[src/rtl/alu_sequencer.sv]
// alu_sequencer: decodes 16-bit instructions and sequences them onto an
// external register file. It takes one instruction at a time and reports
// READ results through a valid/ready handshake.
//   clk, reset (async, active-low)
//   instr/instr_valid/instr_ready : instruction input handshake
//   addr_a/addr_b/addr_r/data_in/op : register-file command (all registered)
//   alu_data_out : register-file read data
//   rd_data/rd_valid/rd_ready : read result output handshake
//   busy : high whenever the sequencer is not IDLE
// Parameter READ_LATENCY (1..7): cycles from REG_READ issue to capture.

package constants_pkg;
  typedef enum logic [1:0] {
    REG_READ  = 2'd0,
    REG_WRITE = 2'd1,
    ADD       = 2'd2
  } ALUOp;
endpackage

module alu_sequencer
  import constants_pkg::*;
#(
  parameter int unsigned READ_LATENCY = 1
) (
  input  logic                clk,
  input  logic                reset,
  input  logic [15:0]         instr,
  input  logic                instr_valid,
  output logic                instr_ready,
  output logic [2:0]          addr_a,
  output logic [2:0]          addr_b,
  output logic [2:0]          addr_r,
  output logic [7:0]          data_in,
  output constants_pkg::ALUOp op,
  input  logic [7:0]          alu_data_out,
  output logic [7:0]          rd_data,
  output logic                rd_valid,
  input  logic                rd_ready,
  output logic                busy
);

  typedef enum logic [1:0] {
    IDLE    = 2'd0,
    ISSUE   = 2'd1,
    WAIT_RD = 2'd2,
    RESULT  = 2'd3
  } state_t;

  localparam logic [1:0] OPC_NOP   = 2'b00;
  localparam logic [1:0] OPC_WRITE = 2'b01;
  localparam logic [1:0] OPC_ADD   = 2'b10;
  localparam logic [1:0] OPC_READ  = 2'b11;

  localparam logic [2:0] LAT_LOAD = 3'(READ_LATENCY - 1);

  state_t     r_state;
  logic [1:0] r_opc;
  logic [2:0] r_cnt;

  logic       w_accept;
  logic [1:0] w_opc;
  logic [2:0] w_rd;
  logic [2:0] w_ra;
  logic [2:0] w_rb;
  logic [7:0] w_imm;

  // instr_ready is only ever high in IDLE, so accept implies IDLE.
  assign w_accept = instr_valid && instr_ready;
  assign w_opc    = instr[15:14];
  assign w_rd     = instr[13:11];
  assign w_ra     = instr[10:8];
  assign w_rb     = instr[7:5];
  assign w_imm    = instr[7:0];

  // Sequencer FSM; all outputs are registered and computed for the next state.
  always_ff @(posedge clk or negedge reset) begin
    if (!reset) begin
      r_state     <= IDLE;
      r_opc       <= OPC_NOP;
      r_cnt       <= 3'd0;
      instr_ready <= 1'b0;
      busy        <= 1'b0;
      op          <= REG_READ;
      addr_a      <= 3'd0;
      addr_b      <= 3'd0;
      addr_r      <= 3'd0;
      data_in     <= 8'd0;
      rd_data     <= 8'd0;
      rd_valid    <= 1'b0;
    end else begin
      case (r_state)
        IDLE: begin
          // NOPs are consumed without leaving IDLE or touching the register file.
          if (w_accept && (w_opc != OPC_NOP)) begin
            r_state     <= ISSUE;
            r_opc       <= w_opc;
            instr_ready <= 1'b0;
            busy        <= 1'b1;
            case (w_opc)
              OPC_WRITE: begin
                op      <= REG_WRITE;
                addr_a  <= w_rd;
                data_in <= w_imm;
              end
              OPC_ADD: begin
                op     <= ADD;
                addr_a <= w_ra;
                addr_b <= w_rb;
                addr_r <= w_rd;
              end
              default: begin
                op     <= REG_READ;
                addr_a <= w_ra;
              end
            endcase
          end else begin
            instr_ready <= 1'b1;
            busy        <= 1'b0;
          end
        end

        ISSUE: begin
          if (r_opc == OPC_READ) begin
            // Keep REG_READ/addr_a driven while the read data settles.
            r_state <= WAIT_RD;
            r_cnt   <= LAT_LOAD;
          end else begin
            r_state     <= IDLE;
            op          <= REG_READ;
            addr_a      <= 3'd0;
            addr_b      <= 3'd0;
            addr_r      <= 3'd0;
            data_in     <= 8'd0;
            instr_ready <= 1'b1;
            busy        <= 1'b0;
          end
        end

        WAIT_RD: begin
          if (r_cnt == 3'd0) begin
            rd_data  <= alu_data_out;
            rd_valid <= 1'b1;
            r_state  <= RESULT;
            addr_a   <= 3'd0;
          end else begin
            r_cnt <= r_cnt - 3'd1;
          end
        end

        RESULT: begin
          if (rd_ready) begin
            rd_valid    <= 1'b0;
            r_state     <= IDLE;
            instr_ready <= 1'b1;
            busy        <= 1'b0;
          end else begin
            rd_valid <= 1'b1;
          end
        end

        default: begin
          r_state     <= IDLE;
          r_cnt       <= 3'd0;
          instr_ready <= 1'b0;
          busy        <= 1'b0;
          op          <= REG_READ;
          addr_a      <= 3'd0;
          addr_b      <= 3'd0;
          addr_r      <= 3'd0;
          data_in     <= 8'd0;
          rd_valid    <= 1'b0;
        end
      endcase
    end
  end

endmodule

[config.mk]
export PLATFORM = asap7
export DESIGN_NAME = alu_sequencer
export DESIGN_NICKNAME = d
export VERILOG_FILES = /design/src/rtl/alu_sequencer.sv
export SDC_FILE = /design/constraint.sdc
export NUM_CORES = 1
export LEC_CHECK = 0
export ABC_AREA = 1
export BUFFER_PORTS_ARGS = -buffer_cell BUFx2_ASAP7_75t_R
export CORE_ASPECT_RATIO = 1.75
export CORE_UTILIZATION = 30
export CORNER = WC
export CTS_CLUSTER_SIZE = 25
export DETAILED_ROUTE_END_ITERATION = 8
export PLACE_DENSITY_LB_ADDON = 0.12
export SYNTH_ARGS = -nofsm -noshare
export SYNTH_HDL_FRONTEND = slang
export SYNTH_SLANG_ARGS = --single-unit
export TNS_END_PERCENT = 10
[constraint.sdc]
# times in ps, capacitances in fF
create_clock -name clk -period 459 [get_ports clk]
set_input_delay 68.85 -clock clk [delete_from_list [all_inputs] [get_ports clk]]
set_output_delay 68.85 -clock clk [all_outputs]
set_load 0.5 [all_outputs]
# Yosys cells after proc, flatten, opt, wreduce, memory -nomap -nowiden
# Cells that the tools add are included.
# W data, S select, Z words.
# word_totals
ff_bits	37
in_bits	28
output_inout_bits	30
word_cells	85
# op_classes
addsub	1
n_eq_ne	14
n_mux	38
reduce_logical	20
# ops
op	count
$mux W3	10
$mux W8	3
$pmux W3 S2	3
$pmux W8 S2	1
$mux W2	6
$ne A2 B2 Y1 const B	6
$reduce_and A3 Y1	4
$reduce_and A4 Y1	3
$pmux W3 S3	1
$eq A2 B2 Y1 const B	4
$mux W1	8
$pmux W2 S2	2
$pmux W2 S4	1
$reduce_bool A2 Y1	4
$pmux W1 S3	2
$reduce_and A2 Y1	3
$reduce_bool A3 Y1	2
$eq A2 B1 Y1 const B	2
$ne A2 B1 Y1 const B	2
$logic_not A3 Y1	1
$sub A3 B1 Y3 const B	1
$logic_and A1 B1 Y1	2
$logic_not A2 Y1	1
$pmux W1 S2	1

# Depth between registers and ports, before layout
# Gate-level depths: netlist (run 1).
# depth
word_depth	4
ltp_mapped	9

# Least setup slack after synthesis (run 1)
# No wires, ideal clock.
# synth_timing
path_kind	register to register
startpoint	register r_state[1]
endpoint	register data_in[0]
t_arrival_ps	348.3
slack_ps	69.5
path_stages_with_launch	7
path_buffers	1
synth_period_minus_slack_ps	389.5
cell_sequence	DFFASRHQNx1 > AND2x2 > OAI21x1 > NAND2x2 > BUFx12f > OAI21x1 > OAI21x1
# synth_between
elab_chain_cells	3
elab_cells_between_ends	8
classes_between	eq/ne (4); mux (1); reduce/logical (3)
# synth_rtl
element	line_no	rtl
from (decl)	56	state_t r_state;
from (signal assigned)	78	r_state <= IDLE;
from (signal assigned)	95	r_state <= ISSUE;
from (signal assigned)	125	r_state <= WAIT_RD;
$eq A2 B1 Y1 or $logic_not A2 Y1 (tied branches)	91	case (r_state)
$ne A2 B2 Y1 (no source line), or another cell as far along	n/a	
$reduce_and A4 Y1 (no source line)	n/a	
to (signal assigned)	103	data_in <= w_imm;
to (decl)	33	output logic [7:0] data_in,
# Parallel ways exist; a longest one is shown, timed or not.
# A chain may end at the register's enable or synchronous reset.

# Final worst setup path (run 1)
# layout_timing
startpoint	register r_state[1]
endpoint	register rd_data[2]
# layout_between
elab_chain_cells	2
# layout_rtl
element	line_no	rtl
$eq A2 B2 Y1	91	
$reduce_and A2 Y1 (no source line)	n/a	
to (signal assigned)	141	rd_data <= alu_data_out;
to (decl)	36	output logic [7:0] rd_data,
# No other way between the ends.

==> results.md, run 1 <==
- Status: completed
- Slowest stage delay, CP: 135 ps
- Post-synthesis cell count: 217
- Vias per inst: 5.17
- Synth area leaders: DFFASRHQNx1 47%, OAI21x1 17%, NAND2x1 7.3%, INVx1 5.8%, AND3x1 3.2%
- Die Width: 9.57 um
- Post CTS Setup Buffer Count: 0
- Number of fillers in the final layout: 576
- Grt total ovfl: 0
- NetSw: 0.178 mW
- Post-Route WL: 640 um
- DIE AREA: 146 sq um
- # DRC: 0
- Measured slew at the worst slew-check pin: 166 ps
- # diodes: 0
- Worst Setup SP: r_state[1]
- Dpl ws: 36.7 ps
- Cell accounting for the most synthesized area: DFFASRHQNx1
- Slew HR: 0.481
- Seq/Total Area, Yosys: 0.466
- Cts bufs inserted: 5
- Via count: 2137
- TritonRoute pass-1 iters: 3
- Iteration-0 DRC count of the detailed router: 39
- Die H: 15.2 um
- Unrepaired setup endpoints after global routing: no
- Clock share of power: 0.136
- Cell area after synthesis: 30.1 sq um
- Most frequent cells in the layout: 61 x BUFx2, 45 x OAI21x1, 40 x INVx1
- First-pass GRT wire length: 1030 um
- IO Count: 58
- Reg2Reg Depth: 5
- Vias in the first global route: 2152
- Dpl cell area: 38.3 sq um
- Routability Congestion: 0.518
- Max Cap Viol: 0
- Yosys warns: 1
- Tmin final: 426 ps
- Area Growth Syn to Fin: 30.6%
- Power Density: 10500 mW/mm^2
- Yosys reg bits: 37
- Slew Limit Fails: 0
- Longest Clk Path Bufs: 2
- Post-synth cell types: 23
- Crit path kind: flip-flop to flip-flop
- Critical Path RT: 512 ps
- WL M3: 330 um
- Yosys top cell area share: 0.466
- Largest net degree at the start of global routing: 21
- Clk sinks: 37
- Worst-path clk slew: 33 ps
- Post-route ant nets: 0
- Internal: 0.233 mW
- Core Util, Final: 0.404
- GRT Total Usage: 0.0587
- Final nets: 344
- Gate power share: 0.546
- Worst Hold Class: input port to async pin
- # hold bufs at CTS: 0
- FMAX: 2350 MHz
- Avg WL per Cell: 1.55 um
- Flop pwr share: 0.319
- Setup_tns: 0 ps
- Fin crit share: 0.928
- Most common cell after layout, fill and taps aside: BUFx2
- Routed length on M4: 45 um
- Final instance area: 39.3 sq um
- Mean Syn Cell Area: 0.139 sq um
- Crit start category: flip-flop
- CP max stage cell: DFFASRHQNx1
- Final Setup Violations: 0
- Reg-to-Reg Start: r_state[1]
- Total Power: 0.412 mW
- Net Sw Frac: 0.432
- Critical path peak fanout: 10
- DPL Wire Length: 515 um
- Worst skew pair latency: 80 ps
- Starting Density: 0.309
- M2 WL: 222 um
- Share of cells above drive strength 1: 0.287
- H-Tree Depth: 2
- Worst VDD drop: 2490 uV
- Clk_skew: 4.83 ps
- PostCTS Resize Cnt: 0
- Root buffer cell: BUFx4
- Final Hold Vio Count: 0
- Leak Pwr: 343 nW
- Critical Path End Type: flip-flop
- Rows: 48
- Core ar.: 97.3 sq um
- CTS tree: built
- # port buffers: 57
- Data arrival time of the worst path: 478 ps
- Final Worst Setup Slack: 33.1 ps
- Worst path cell trace: INVx2, NAND2x1, INVx2, NAND2x1, AO21x1
-- through the flow --
step                cells  hold WS, ps
floorplan             253         40.6
global placement      405         83.2
detailed placement    405         83.3
CTS                   413         4.88
global route          413         2.79
finish                413         5.38
-- critical path, delay by kind of cell, from the launching register on --
family / cells / cell delay [ps]
AO/OA/AOI/OAI: 1 / 44
buffers and inverters: 2 / 93
flip-flops: 1 / 135
AND/OR/NAND/NOR: 2 / 124
-- registers in the layout, indices dropped and copies added (netlist names) --
register,flops
instr_ready,1
op,2
busy,1
addr_r,3
rd_data,8
r_opc,2
addr_a,3
rd_valid,1
r_state,2
r_cnt,3
addr_b,3
data_in,8
-- power by group through the flow --
stage | combinational, mW | sequential [mW] | clock [mW]
floorplan | 0.183 | 0.130 | 0
global placement | 0.227 | 0.133 | 0
detailed placement | 0.228 | 0.133 | 0
CTS | 0.229 | 0.132 | 0.0577
global route | 0.241 | 0.133 | 0.0602
finish | 0.225 | 0.131 | 0.0558
-- synthesized netlist by cell type --
cell         number
AO31x2            1
DFFASRHQNx1      37
OAI22x1           1
INVx4             1
BUFx2             3
NOR2x1           10
NAND2x2           3
NAND2x1          25
INVx3             1
AND2x2            9
AOI21x1           5
AND3x1           11
INVx2             5
OR3x1             4
BUFx12f           1
OA211x2           1
NAND3x1           2
AO21x1            9
XOR2x2            1
OAI21x1          45
BUFx6f            1
INVx1            40
TIEHIx1           1
-- path summary, 6_finish.rpt --
kind	endpoint	slack, ps
hold reg to reg	op[1]	83
min in group clk	data_in[0]	18
setup reg to reg	rd_data[2]	33
hold / removal	op[1]	5
setup / recovery	rd_data[2]	33
max in group asynchronous	rd_data[7]	330
-- per-layer routing --
metal / GRT usage / share of wire / vias up
M6: 0 / 0 / 0
M3: 0.124 / 0.52 / 106
M7: 0 / 0 / -
M1: - / - / 840
M5: 0.0303 / 0.066 / 0
M2: 0.112 / 0.35 / 1154
M4: 0.0190 / 0.070 / 37
-- area by class of cell --
class                           count  area, sq um  area share
Tie cell                           37         1.62      0.0412
Multi-Input combinational cell    127         13.2       0.336
Sequential cell                    37         14.0       0.357
Clock buffer                        8        0.991      0.0252
Timing Repair Buffer               61         4.46       0.114
Tap cell                           96         2.80      0.0712
Inverter                           47         2.20      0.0560
-- logic make-up after synthesis --
| family | Yosys count | synth area share |
|---|---|---|
| and+or+nand+nor | 64 | 0.197 |
| AOI/OAI and AO/OA | 62 | 0.236 |
| buffers and inverters | 52 | 0.0940 |
| other | 1 | 0.00145 |
| DFF | 37 | 0.466 |
| xor gates and xnor gates | 1 | 0.00533 |
Power figures use the tool's default switching activity.
==> run 2, diff against run 1 <==
- CORE_MARGIN: unset -> 1.2
- HOLD_SLACK_MARGIN: unset -> 6.0
==> results.md, run 2 (same netlist as run 1, synthesis figures left out) <==
- Max Cap Viol: 0
- Starting Density: 0.309
- Avg WL per Cell: 1.58 um
- First-pass GRT wire length: 1040 um
- Net Sw Frac: 0.432
- Iteration-0 DRC count of the detailed router: 29
- CTS tree: built
- IO Count: 58
- Worst-path clk slew: 35 ps
- Unrepaired setup endpoints after global routing: no
- Measured slew at the worst slew-check pin: 256 ps
- Fin crit share: 0.915
- DPL Wire Length: 522 um
- TritonRoute pass-1 iters: 4
- GRT M3 Usage: 0.118
- Cts bufs inserted: 5
- Power Density: 10500 mW/mm^2
- Vias per inst: 5.12
- WHS: 16.4 ps
- Worst Hold Class: input port to flip-flop
- Leak Pwr: 342 nW
- H-Tree Depth: 2
- GRT Total Usage: 0.0536
- Slew Limit Fails: 0
- Share of cells above drive strength 1: 0.287
- # diodes: 0
- Internal: 0.233 mW
- M2 usage: 0.0992
- DIE AREA: 156 sq um
- Crit path kind: flip-flop to flip-flop
- Clock share of power: 0.136
- Final instance area: 39.3 sq um
- Data arrival time of the worst path: 469 ps
- Flop pwr share: 0.319
- Rows: 48
- Clk sinks: 37
- Area Growth Syn to Fin: 30.5%
- Post CTS Setup Buffer Count: 0
- Tmin final: 420 ps
- NetSw: 0.178 mW
- Core ar.: 97.3 sq um
- Critical path peak fanout: 17
- # port buffers: 57
- Largest net degree at the start of global routing: 38
- R2R setup slack: 39 ps
- Dpl ws: 38.4 ps
- Top flop regs: data_in x8, rd_data x8
- Final Worst Setup Slack: 39.2 ps
- Final nets: 344
- Setup_tns: 0 ps
- Slew HR: 0.199
- # DRC: 0
- # hold bufs at CTS: 0
- Post-route ant nets: 0
- Root buffer cell: BUFx4
- Critical Path End Type: flip-flop
- Status: completed
- Post-Route WL: 652 um
- Worst skew pair latency: 81 ps
- Worst VDD drop: 2110 uV
- Most common cell after layout, fill and taps aside: BUFx2
- Vias in the first global route: 2085
- Routability Congestion: 0.515
- PostCTS Resize Cnt: 0
- Longest Clk Path Bufs: 2
- Clk_skew: 5.39 ps
- Global Route M4 Usage: 0.0167
- GRT Max-Usage Layer: M3
- Die H: 15.6 um
- Dpl cell area: 38.3 sq um
- Grt total ovfl: 0
- Crit start category: flip-flop
- Die Width: 9.97 um
- Gate power share: 0.545
- FMAX: 2380 MHz
- Most frequent cells in the layout: 62 x BUFx2, 45 x OAI21x1, 40 x INVx1
- Final Hold Vio Count: 0
- Critical Path RT: 508 ps
- Final Setup Violations: 0
- Via count: 2114
-- run 2: cell types whose count changed in the layout (fill, tap and decap cells not counted) --
cell / before / now
BUFx2: 61 / 62
BUFx3: 1 / 0
-- run 2: path summary, 6_finish.rpt --
kind | startpoint | end | cells after the start
max | r_state[1] | addr_a[0] | 5
min | instr[4] | data_in[4] | 3
max reg2reg | r_state[1] | addr_a[0] | 5
min reg2reg | op[1] | op[1] | 1
max in group asynchronous | reset | r_cnt[0] | 2
min in group asynchronous | reset | rd_data[5] | 1
-- run 2: area by class of cell --
type	count	area [sq um]
clock buffers	8	0.991
fillers	546	58.0
inverters	47	2.20
multi-input cells	127	13.2
flip-flops and latches	37	14.0
well taps	96	2.80
tie cells	37	1.62
repair buffers	61	4.45
-- run 2: power by group through the flow --
stage	clock [mW]	sequential (mW)	combinational, mW
2_1_floorplan	0	0.130	0.183
3_3_place_gp	0	0.133	0.228
3_5_place_dp	0	0.133	0.228
4_1_cts	0.0573	0.131	0.229
5_1_grt	0.0597	0.133	0.240
6_report	0.0561	0.131	0.224
-- run 2: per-stage QoR --
step / instances / power [mW] / utilization
floorplan: 253 / 0.313 / -
global placement: 405 / 0.361 / 0.394
detailed placement: 405 / 0.362 / 0.394
CTS: 413 / 0.418 / 0.404
global route: 413 / 0.433 / 0.404
finish: 413 / 0.412 / 0.404
-- run 2: worst max-delay path, stage by stage, from the launching register on --
cell and delay (ps):
DFFASRHQNx1 133, AND2x2 64, OAI21x1 45, NAND2x2 85
OAI21x1 36, OAI21x1 18
-- run 2: routing by layer --
layer,up-vias,wire (um)
M7,-,0
M6,0,0
M2,1151,224
M5,0,41
M1,840,-
M3,83,349
M4,40,36
==> run 3, diff against run 2 <==
- BUFFER_PORTS_ARGS: -buffer_cell BUFx2_ASAP7_75t_R -> unset
- DONT_BUFFER_PORTS: unset -> 1
==> results.md, run 3 (same netlist as run 1, synthesis figures left out) <==
- Status: completed
- Slowest stage delay, CP: 134 ps
- FF-to-FF End: addr_b[1]
- Total Power: 0.384 mW
- Fin crit share: 0.907
- Post-placement cell count: 347
- Worst VDD drop: 1970 uV
- Post-route ant nets: 0
- Critical Path End Type: flip-flop
- Worst Setup SP: r_state[1]
- # port buffers: 0
- Routed length on M4: 48 um
- Area Growth Syn to Fin: 22.5%
- Worst path cell trace: AND2x2, OAI21x1, NAND2x2, OAI21x1, OAI21x1
- Tmin final: 416 ps
- CTS tree: built
- Slew HR: 0.492
- Iteration-0 DRC count of the detailed router: 37
- Routability Congestion: 0.514
- Crit start category: flip-flop
- M2 WL: 209 um
- Reg-to-Reg Start: r_state[1]
- Final Worst Setup Slack: 42.8 ps
- Largest net degree at the start of global routing: 38
- DPL Wire Length: 524 um
- Via count: 2019
- Worst Hold Class: input port to flip-flop
- Worst-path clk slew: 34 ps
- Share of cells above drive strength 1: 0.201
- Final Setup Violations: 0
- Vias per inst: 5.33
- IO Count: 58
- Measured slew at the worst slew-check pin: 163 ps
- Most frequent cells in the layout: 45 x OAI21x1, 40 x INVx1, 37 x DFFASRHQNx1, 37 x TIEHIx1, 27 x BUFx2
- Final nets: 310
- Top flop regs: data_in x8, rd_data x8
- H-Tree Depth: 2
- Power Density: 10400 mW/mm^2
- Setup_tns: 0 ps
- Clk_skew: 5.76 ps
- CP Capture Point: addr_b[1]
- R2R setup slack: 43 ps
- Cts bufs inserted: 5
- CP dominant cell by count: OAI21x1
- DIE AREA: 156 sq um
- Final Non-Filler Cells: 379
- CP max stage cell: DFFASRHQNx1
- Core ar.: 97.3 sq um
- Max Cap Viol: 0
- Slew Limit Fails: 0
- # diodes: 0
- Critical Path RT: 506 ps
- Most common cell after layout, fill and taps aside: OAI21x1
- FMAX: 2400 MHz
- Reg2Reg Depth: 5
- Avg WL per Cell: 1.74 um
- Leak Pwr: 302 nW
- Rows: 48
- Vias in the first global route: 2011
- First-pass GRT wire length: 1060 um
- Root buffer cell: BUFx4
- Clk sinks: 37
- Data arrival time of the worst path: 464 ps
- Grt total ovfl: 0
- Die H: 15.6 um
- Number of fillers in the final layout: 527
- Starting Density: 0.309
- Crit path kind: flip-flop to flip-flop
- # DRC: 0
- Dpl ws: 41.4 ps
- WL M3: 353 um
- Unrepaired setup endpoints after global routing: no
- Worst skew pair latency: 80 ps
- Critical path peak fanout: 17
- Final Hold Vio Count: 0
- Longest Clk Path Bufs: 2
- GRT Total Usage: 0.0554
- Post-Route WL: 660 um
- Worst hold start: instr[13]
- TritonRoute pass-1 iters: 3
- Die Width: 9.97 um
-- run 3: timing repair --
action / 4_1_cts / 5_1_grt
setup buffers: 0 / 0
endpoints found under the hold margin: 61 / 1
hold buffers: 23 / 1
-- run 3: layout make-up --
cell class,instances,area [sq um],area share
Inverter,47,2.20,0.0597
Tap cell,96,2.80,0.0759
Sequential cell,37,14.0,0.380
Timing Repair Buffer,27,2.04,0.0554
Tie cell,37,1.62,0.0439
Multi-Input combinational cell,127,13.2,0.358
Clock buffer,8,0.991,0.0269
-- run 3: worst min path at each step --
| stage | endpoint | slack [ps] | depth (start not counted) |
|---|---|---|---|
| 2_1_floorplan | addr_a[0] | 41 | 0 |
| 3_3_place_gp | rd_data[5] | 42 | 0 |
| 3_5_place_dp | rd_data[5] | 42 | 0 |
| 4_1_cts | rd_data[5] | 9 | 2 |
| 5_1_grt | addr_r[0] | 13 | 3 |
| 6_report | addr_a[2] | 17 | 3 |
-- run 3: per-stage QoR --
step | util | area (sq um) | hold WS [ps]
5_1_grt | 0.379 | 36.9 | 13.2
3_5_place_dp | 0.350 | 34.1 | 41.6
6_report | 0.379 | 36.9 | 17.4
3_3_place_gp | 0.350 | 34.1 | 41.8
4_1_cts | 0.378 | 36.8 | 9.31
2_1_floorplan | - | 31.7 | 40.6
-- run 3: layer usage --
| layer | GRT usage | part of all wire | vias up |
|---|---|---|---|
| M1 | - | - | 772 |
| M2 | 0.103 | 0.32 | 1108 |
| M3 | 0.118 | 0.53 | 97 |
| M4 | 0.0214 | 0.073 | 42 |
| M5 | 0.0267 | 0.074 | 0 |
| M6 | 0 | 0 | 0 |
| M7 | 0 | 0 | - |
-- run 3: where the power goes --
group	leakage, nW	switching [mW]	internal, mW
clock network	17.7	0.0246	0.0313
logic	202	0.131	0.0663
registers	82.3	0.0161	0.115
total	302	0.171	0.213
-- run 3: critical path, delay by kind of cell (launching register included) --
kind | cells | cell delay (ps)
simple gates | 2 | 147
flops | 1 | 134
compound gates | 3 | 98
